[src/rtl/dsdmnist_result_reader_pkg.sv]
// Shared definitions for the MNIST result reader: default sizing and FSM state encoding.
package dsdmnist_result_reader_pkg;

    localparam int DEF_IMGNUM = 10;
    localparam int DEF_ADDRW  = 4;
    localparam int DEF_DATAW  = 8;

    typedef enum logic [1:0] {
        IDLE    = 2'd0,
        FETCH   = 2'd1,
        PRESENT = 2'd2,
        CLEAR   = 2'd3
    } state_t;

endpackage

[src/rtl/dsdmnist_result_ram.sv]
// Result data array: one write port, one read port with a registered read.
// The array itself is never reset; only the read register returns to zero.
module dsdmnist_result_ram
    import dsdmnist_result_reader_pkg::*;
#(
    parameter int DEPTH = DEF_IMGNUM,
    parameter int ADDRW = DEF_ADDRW,
    parameter int DATAW = DEF_DATAW
) (
    input  logic             clk,
    input  logic             rst,
    input  logic             wr_en,
    input  logic [ADDRW-1:0] wr_addr,
    input  logic [DATAW-1:0] wr_data,
    input  logic             rd_en,
    input  logic [ADDRW-1:0] rd_addr,
    output logic [DATAW-1:0] rd_data
);

    logic [DATAW-1:0] mem [DEPTH];

    // Store a classified digit; addresses outside the array never match.
    always_ff @(posedge clk) begin
        for (int i = 0; i < DEPTH; i++) begin
            if (wr_en && (wr_addr == ADDRW'(i))) begin
                mem[i] <= wr_data;
            end
        end
    end

    // Registered read, held between read strobes so the presented word stays stable.
    always_ff @(posedge clk or posedge rst) begin
        if (rst) begin
            rd_data <= '0;
        end else if (rd_en) begin
            rd_data <= '0;
            for (int i = 0; i < DEPTH; i++) begin
                if (rd_addr == ADDRW'(i)) begin
                    rd_data <= mem[i];
                end
            end
        end
    end

endmodule

[src/rtl/dsdmnist_result_reader.sv]
// Collects per-image results from the accelerator, then streams them out with a
// valid/ready handshake once the accelerator signals completion.
module dsdmnist_result_reader
    import dsdmnist_result_reader_pkg::*;
#(
    parameter int IMGNUM = DEF_IMGNUM,
    parameter int ADDRW  = DEF_ADDRW,
    parameter int DATAW  = DEF_DATAW
) (
    input  logic             i_CLK,
    input  logic             i_RST,
    input  logic             i_RESULTBUF_EN,
    input  logic             i_RESULTBUF_WE,
    input  logic [ADDRW-1:0] i_RESULTBUF_ADDR,
    input  logic [DATAW-1:0] i_RESULTBUF_DATA,
    input  logic             i_ARMINT,
    output logic             o_RD_VALID,
    input  logic             i_RD_READY,
    output logic [DATAW-1:0] o_RD_DATA,
    output logic [ADDRW-1:0] o_RD_IDX,
    output logic             o_RD_LAST,
    output logic             o_RD_MISSING,
    output logic             o_BUSY,
    output logic             o_OVERRUN
);

    // One extra bit so IMGNUM == 2**ADDRW still compares correctly.
    localparam logic [ADDRW:0]   IMG_LIMIT = (ADDRW+1)'(IMGNUM);
    localparam logic [ADDRW-1:0] LAST_IDX  = ADDRW'(IMGNUM - 1);

    state_t              state;
    state_t              next_state;
    logic [ADDRW-1:0]    idx;
    logic [IMGNUM-1:0]   written;
    logic                overrun;
    logic                wr_req;
    logic                wr_ok;
    logic                handshake;
    logic                is_last;
    logic                missing_now;

    assign wr_req    = i_RESULTBUF_EN & i_RESULTBUF_WE;
    assign wr_ok     = wr_req && (state == IDLE) && ({1'b0, i_RESULTBUF_ADDR} < IMG_LIMIT);
    assign handshake = (state == PRESENT) && i_RD_READY;
    assign is_last   = (idx == LAST_IDX);

    dsdmnist_result_ram #(
        .DEPTH (IMGNUM),
        .ADDRW (ADDRW),
        .DATAW (DATAW)
    ) u_ram (
        .clk     (i_CLK),
        .rst     (i_RST),
        .wr_en   (wr_ok),
        .wr_addr (i_RESULTBUF_ADDR),
        .wr_data (i_RESULTBUF_DATA),
        .rd_en   (state == FETCH),
        .rd_addr (idx),
        .rd_data (o_RD_DATA)
    );

    // Sequence IDLE -> FETCH -> PRESENT (-> FETCH ...) -> CLEAR -> IDLE.
    always_comb begin
        next_state = state;
        case (state)
            IDLE:    if (i_ARMINT) next_state = FETCH;
            FETCH:   next_state = PRESENT;
            PRESENT: if (handshake) next_state = is_last ? CLEAR : FETCH;
            CLEAR:   next_state = IDLE;
            default: next_state = IDLE;
        endcase
    end

    // State register.
    always_ff @(posedge i_CLK or posedge i_RST) begin
        if (i_RST) state <= IDLE;
        else       state <= next_state;
    end

    // Readout index: restarts at 0 on arm, advances on each accepted non-final word.
    always_ff @(posedge i_CLK or posedge i_RST) begin
        if (i_RST) begin
            idx <= '0;
        end else if ((state == IDLE) && i_ARMINT) begin
            idx <= '0;
        end else if (handshake && !is_last) begin
            idx <= idx + 1'b1;
        end
    end

    // Written flags: set by accepted writes, wiped in one shot after each run.
    always_ff @(posedge i_CLK or posedge i_RST) begin
        if (i_RST) begin
            written <= '0;
        end else if (state == CLEAR) begin
            written <= '0;
        end else if (wr_ok) begin
            for (int i = 0; i < IMGNUM; i++) begin
                if (i_RESULTBUF_ADDR == ADDRW'(i)) written[i] <= 1'b1;
            end
        end
    end

    // Sticky flag for writes the accelerator attempted during a readout.
    always_ff @(posedge i_CLK or posedge i_RST) begin
        if (i_RST)                      overrun <= 1'b0;
        else if (wr_req && state != IDLE) overrun <= 1'b1;
    end

    // Flag lookup for the presented index; flags cannot change while presenting.
    always_comb begin
        missing_now = 1'b0;
        for (int i = 0; i < IMGNUM; i++) begin
            if (idx == ADDRW'(i)) missing_now = ~written[i];
        end
    end

    assign o_RD_VALID   = (state == PRESENT);
    assign o_RD_IDX     = idx;
    assign o_RD_LAST    = (state == PRESENT) && is_last;
    assign o_RD_MISSING = (state == PRESENT) && missing_now;
    assign o_BUSY       = (state != IDLE);
    assign o_OVERRUN    = overrun;

endmodule

[config.mk]
export PLATFORM = ihp-sg13g2
export DESIGN_NAME = dsdmnist_result_reader
export DESIGN_NICKNAME = d
export VERILOG_FILES = /design/src/rtl/dsdmnist_result_reader_pkg.sv /design/src/rtl/dsdmnist_result_ram.sv /design/src/rtl/dsdmnist_result_reader.sv
export SDC_FILE = /design/constraint.sdc
export NUM_CORES = 1
export LEC_CHECK = 0
export ABC_AREA = 1
export BUFFER_PORTS_ARGS = -buffer_cell sg13g2_buf_2
export CAP_MARGIN = 40
export CORE_MARGIN = 20
export CORE_UTILIZATION = 42
export CTS_BUF_LIST = sg13g2_buf_4
export DETAILED_ROUTE_END_ITERATION = 7
export PLACE_DENSITY = 0.67
export SYNTH_ARGS = -nofsm -noshare
export SYNTH_HDL_FRONTEND = slang
export SYNTH_HIERARCHICAL = 1
export SYNTH_SLANG_ARGS = --single-unit
[constraint.sdc]
create_clock -name i_CLK -period 1.4 [get_ports i_CLK]
set_input_delay 0.07 -clock i_CLK [delete_from_list [all_inputs] [get_ports i_CLK]]
set_output_delay 0.07 -clock i_CLK [all_outputs]
set_load 0.01 [all_outputs]
# After elaboration in Yosys (flattened, before gate mapping)
# Memories as Yosys holds them, arrays and structs flattened.
# Cells that the tools add are included.
# W data, S select, Z words.
op_classes:
  n_reduce_logical: 55
  n_eq_ne: 23
  order_cmp: 1
  n_addsub: 1
  bitwise_logic: 11
  mux: 85
op_table:
  columns: ["cell", "count"]
  rows:
  - ["$mux W8", 19]
  - ["$reduce_or A8 Y1", 9]
  - ["$mux W1", 49]
  - ["$mux W4", 11]
  - ["$eq A4 B3 Y1 const B", 8]
  - ["$reduce_bool A2 Y1", 13]
  - ["$reduce_and A2 Y1", 11]
  - ["$mux W10", 2]
  - ["$logic_and A1 B1 Y1", 18]
  - ["$eq A4 B2 Y1 const B", 4]
  - ["$eq A4 B4 Y1 const B", 4]
  - ["$not A1 Y1", 10]
  - ["$eq A4 B1 Y1 const B", 2]
  - ["$logic_not A4 Y1", 2]
  - ["$pmux W2 S4", 1]
  - ["$mux W2", 3]
  - ["$add A4 B1 Y4 const B", 1]
  - ["$eq A2 B2 Y1 const B", 2]
  - ["$lt A4 B4 Y1 const B", 1]
  - ["$eq A2 B1 Y1 const B", 1]
  - ["$logic_not A2 Y1", 1]
  - ["$ne A2 B1 Y1 const B", 1]
  - ["$ne A2 B2 Y1 const B", 1]
  - ["$and A1 B1 Y1", 1]
  - ["$logic_not A1 Y1", 1]
totals:
  ram_bits: 80
  mem_count: 1
  output_inout_bits: 17
  wordCells: 191
  reg_bits: 25
  inputBits: 18
memory_table:
  columns: ["memory", "depth", "word_bits", "rd", "rd_ports_with_merged_regs", "wr", "line_no", "text"]
  rows:
  - ["u_ram.mem", 10, 8, 10, 0, 1, "dsdmnist_result_ram.sv:20", "logic [DATAW-1:0] mem [DEPTH];"]

# Logic depth before layout (Yosys ltp)
logic_depth:
  word_depth: 16
  depth_mapped: 11
  depth_no_buf: 9

# By module
# The synthesis kept the hierarchy.
modules_own_cells:
  columns: ["mod", "seq_area_each_um2", "area_per_inst_um2", "cells_each", "n_inst"]
  rows:
  - ["dsdmnist_result_ram", 4311.0, 7722.1, 487, 1]
  - ["dsdmnist_result_reader", 832.8, 1694.6, 123, 1]

# Worst setup path after synthesis
# Ideal clock, no wire load.
synth_path:
  kind: "register to register"
  start: "register state[1]"
  end: "memory u_ram/mem[9][5] in the netlist's numbering"
  t_arrival_ns: 1.060
  n_path_buf: 1
  path_slack_ns: 0.220
  path_stages_with_launch: 9
  t_required_ns: 1.280
  period_less_slack_ns: 1.180
  setup_ns: 0.120
  cell_sequence: "dfrbpq_1 > nor2_2 > nand2_2 > nor2_2 > nand3_1 > nor3_2 > buf_8 > nor2_2 > a21oi_2"
synth_between:
  elab_chain_len: 16
  elab_cells_between_ends: 68
  cone_classes: "46 x mux; 22 x reduce/logical"
synth_rtl:
  columns: ["element", "line_no", "text"]
  rows:
  - ["start: declaration", "dsdmnist_result_reader.sv:31", "state_t state;"]
  - ["start signal: assignment", "dsdmnist_result_reader.sv:77", "else state <= next_state;"]
  - ["$logic_not A2 Y1 *", "dsdmnist_result_reader.sv:43", "assign wr_ok = wr_req && (state == IDLE) && ({1'b0, i_RESULTBUF_ADDR} < IMG_LIMIT);"]
  - ["$logic_and A1 B1 Y1 * (2 in a row)", "dsdmnist_result_reader.sv:43", null]
  - ["via wr_ok", "dsdmnist_result_reader.sv:37", "logic wr_ok;"]
  - ["$logic_and A1 B1 Y1", "dsdmnist_result_ram.sv:25", "if (wr_en && (wr_addr == ADDRW'(i))) begin"]
  - ["$mux W1", "dsdmnist_result_ram.sv:25", null]
  - ["$mux W1 (not written as such)", "dsdmnist_result_ram.sv:26", "mem[i] <= wr_data;"]
  - ["$reduce_or A8 Y1 (no source line)", null, null]
  - ["$mux W4 (no source line) or $mux W1 (tied branches) (9 in a row)", null, null]
  - ["end: declaration", "dsdmnist_result_ram.sv:20", null]
# The timed path passes the listed nets; every way through them passes the cells marked *.

# Worst setup path after layout
layout_path:
  start: "register state[1]"
  end: "memory u_ram/mem[4][4] in the netlist's numbering"
# The elaborated chain is that of the path after synthesis.

==> results.md <==
| Item | Value | Unit |
|:---|:---|:---|
| Vias after detailed routing | 4363 | - |
| Slowest library cell on the worst path | dfrbpq_1 | - |
| Sequential fraction of the synthesis area | 0.546 | - |
| Leakage | 699 | nW |
| Flip-flop and latch count after synthesis | 105 | - |
| Wire length of the first global-routing pass | 28.8 | mm |
| Final clock period utilization by the worst path | 0.950 | - |
| P&R area growth vs syn | 15.5 | % |
| Buffers and inverters on the worst path | 3 | - |
| Layout net count | 802 | - |
| Share of final-layout standard cells stronger than drive strength 1 | 0.129 | - |
| DRC marker count from the first detailed-route iteration | 191 | - |
| Power density over the cells | 760 | nW/um^2 |
| Mean area per synthesized cell | 15.4 | sq um |
| Clock latency reported for the late side of the worst-skew pair | 0.30 | ns |
| Number of max-fanout violations in the final report | 1 | - |
| Max-cap violations | 0 | - |
| Number of instances in the placed design | 755 | - |
| HPWL after DPL | 14.4 | mm |
| Worst Hold Path Cells | 3 | - |
| Crit Path Category | reg2reg | - |
| Overall fraction of global-route tracks in use | 0.0698 | - |
| Overflow after GRT | 0 | - |
| Die Footprint | 36000 | sq um |
| Final cell count without fillers | 789 | - |
| Clock transition at the registers of the reported paths | 0.06 | ns |
| Slew Limit Fails | 0 | - |
| Final WS setup | 0.0695 | ns |
| Worst slack, placed | 0.0357 | ns |
| Post-route total power | 8.27 | mW |
| Critical path's top delay family | simple AND/OR/NAND/NOR gates | - |
| Utilization after layout | 0.507 | - |
| Die height | 190 | microns |
| Clock tree from TritonCTS | done | - |
| Critical Path AT | 1.49 | ns |
| Num rows | 38 | - |
| Initial Util | 0.439 | - |
| Total setup violations reported at the end of the flow | 0 | - |
| I/O pin total | 35 | - |
| Hold Startpoint | i_RESULTBUF_DATA[2] | - |
| Number of library cell types mapped by synthesis | 26 | - |
| Number of buffers created by CTS | 17 | - |
| Most common flop cell mapped by yosys | dfrbpq_1 | - |
| Core Region | 21400 | sq um |
| Worst hold endpoint | u_ram/mem[7][2] | - |
| Critical path data required time | 1.56 | ns |
| Final non-filler cell area | 10900 | sq um |
| Number of DRC violations after detailed routing | 0 | - |
| Fmax achieved | 752 | MHz |
| Synthesized cell area | 9420 | sq um |
| Via count of the first global-routing pass | 4409 | - |
| Worst Reg2Reg Path Length in Cells | 9 | - |
| Period minus WS final | 1.33 | ns |
| Clock root buffer | buf_4 | - |
| Number of buffers added on ports | 34 | - |
| Die width | 190 | microns |
| Fin Clk Skew | 0.0103 | ns |
| Metal3 wire len | 8.68 | mm |
| IR drop worst, VDD | 29.8 | mV |
| Number of instances in the synthesized netlist | 610 | - |
| Pin count of the biggest net entering global routing | 17 | - |
| Global placement routability congestion | 0.496 | - |
| Total wire length after detailed routing | 18.5 | mm |
| Capture instance of the worst register-to-register path | u_ram/mem[4][4] | - |
| Remaining number of nets flagged by the antenna check after routing | 0 | - |
| Setup tns final | 0 | ns |
| Max_slew headroom | 0.893 | - |
| Maximum clock insertion buffer count | 2 | - |
| Failing checks | fanout limit | - |
| Worst reg2reg startpoint | state[1] | - |
| Avg Vias per Cell | 5.53 | - |
| Category of the worst setup path capture point | register | - |
| Setup repair after global routing missed its margin | false | - |
| Number of antenna violations at the first check in global routing | 0 | - |
| Number of hold violations in the final report | 0 | - |
| Antenna Diode Count | 0 | - |
| Initial DRT Pass Iterations | 4 | - |
| Worst-Margin Slew | 0.267 | ns |
| DR WL Metal4 | 378 | microns |
| Kind of launch point of the worst setup path | register | - |
| Total routed wire length on the Metal2 layer | 9.40 | mm |
| Reg-to-reg slack, setup | 0.07 | ns |
| CP Cell Sequence | nor2_2 > nand2_2 > nor2_2 > inv_1 > nor3_2 > buf_1 > nand2_2 > buf_1 > o21ai_1 | - |
| Synthesis warning total | 4 | - |
| Tightest Hold Check Type | in2reg | - |
| Post-detailed-route wirelength per cell | 23.4 | microns |
| H-tree levels | 4 | - |
| Critical-path maximum fanout | 8 | - |
| Tap Count | 0 | - |
| Status | finished with violations | - |
| Final hold slack | 0.0257 | ns |
| Placed Instance Area | 10400 | sq um |
| CP peak stage delay | 0.22 | ns |
| Count of clock tree sinks | 105 | - |
==> tightest hold or removal path, cell delays in order <==
cell and delay, ns:
buf_2 0.06, inv_1 0.09, o21ai_1 0.08
==> flip-flops by register name, summed over array words and instances (netlist names) <==
register and count:
o_OVERRUN 1, state 2, o_RD_IDX 4, u_ram/rd_data 8, written 10, u_ram/mem 80
==> layout by cell type (no fill, tap or decap), types with 2 or more instances in the layout <==
master         Yosys  layout
nand2_2           12      12
inv_2              2       2
o21ai_1           68      68
a21oi_2            3       3
buf_1              2      43
dlygate4sd3_1      0       7
nand2_1          140     140
nand4_1            7       7
buf_4              6      19
dfrbpq_2           0       3
buf_2              8      43
nor2_1            59      59
nor3_2             4       4
inv_4              2       2
nor2_2            11      11
dfrbpq_1         105     102
nand3_1           57      57
inv_1             41      48
nor2b_1           34      34
a21oi_1           27      27
nor3_1            12      12
tiehi              1      80
==> worst max path at each step <==
stage                 endpoint  slack (ns)  depth (start not counted)     start
2_1_floorplan  u_ram/mem[9][5]        0.22                          8  state[1]
3_3_place_gp   u_ram/mem[9][2]        0.14                          8  state[1]
3_5_place_dp   u_ram/mem[8][7]        0.04                          9  state[1]
4_1_cts        u_ram/mem[8][3]        0.01                          9  state[1]
5_1_grt        u_ram/mem[6][7]       0.002                          8  state[1]
6_report       u_ram/mem[4][4]        0.07                          9  state[1]
==> report_power, final <==
part           internal [mW]  total, mW  switching [mW]
clock                  0.460       1.09           0.634
sequential              5.21       5.50           0.291
combinational          0.663       1.67            1.01
total                   6.33       8.27            1.94
==> per-layer routing <==
metal,vias to the layer above,part of all wire,global-route usage
Metal3,55,0.47,0.120
Metal2,1958,0.51,0.163
Metal1,2348,-,-
Metal5,-,0.0016,0
Metal4,2,0.020,0.000618
==> logic make-up (layout without fill, tap and decap cells) <==
group / Yosys count / in the layout / synth area share
simple gates: 340 / 340 / 0.299
compound gates: 99 / 99 / 0.0975
flops: 105 / 105 / 0.546
other cells: 1 / 80 / 0.000771
buf+inv: 65 / 165 / 0.0561
==> Yosys cell counts, types with 2 or more instances <==
cell type  instances  share of area
nand2_1          140           0.11
dfrbpq_1         105           0.55
o21ai_1           68          0.066
nor2_1            59          0.045
nand3_1           57          0.055
inv_1             41          0.024
nor2b_1           34          0.033
a21oi_1           27          0.026
nand2_2           12          0.014
nor3_1            12          0.012
nor2_2            11          0.013
buf_2              8         0.0077
nand4_1            7         0.0081
buf_4              6         0.0092
buf_8              4          0.010
nor3_2             4         0.0069
a21oi_2            3         0.0046
buf_1              2         0.0015
inv_2              2         0.0015
inv_4              2         0.0023
==> cell type report <==
class | count | area [sq um]
Inverter | 45 | 259
Fill cell | 1270 | 10600
Clock buffer | 17 | 247
Clock inverter | 7 | 38.1
Sequential cell | 105 | 5150
Tie cell | 80 | 581
Multi-Input combinational cell | 439 | 3740
Timing Repair Buffer | 96 | 869
==> repair_timing <==
action	in CTS	in global routing
resized for setup	1	8
endpoints found under the hold margin	7	1
setup buffers	0	3
endpoints found under the setup margin	1	33
hold buffers	5	2
pin swaps	0	4
Power figures use the tool's default switching activity.
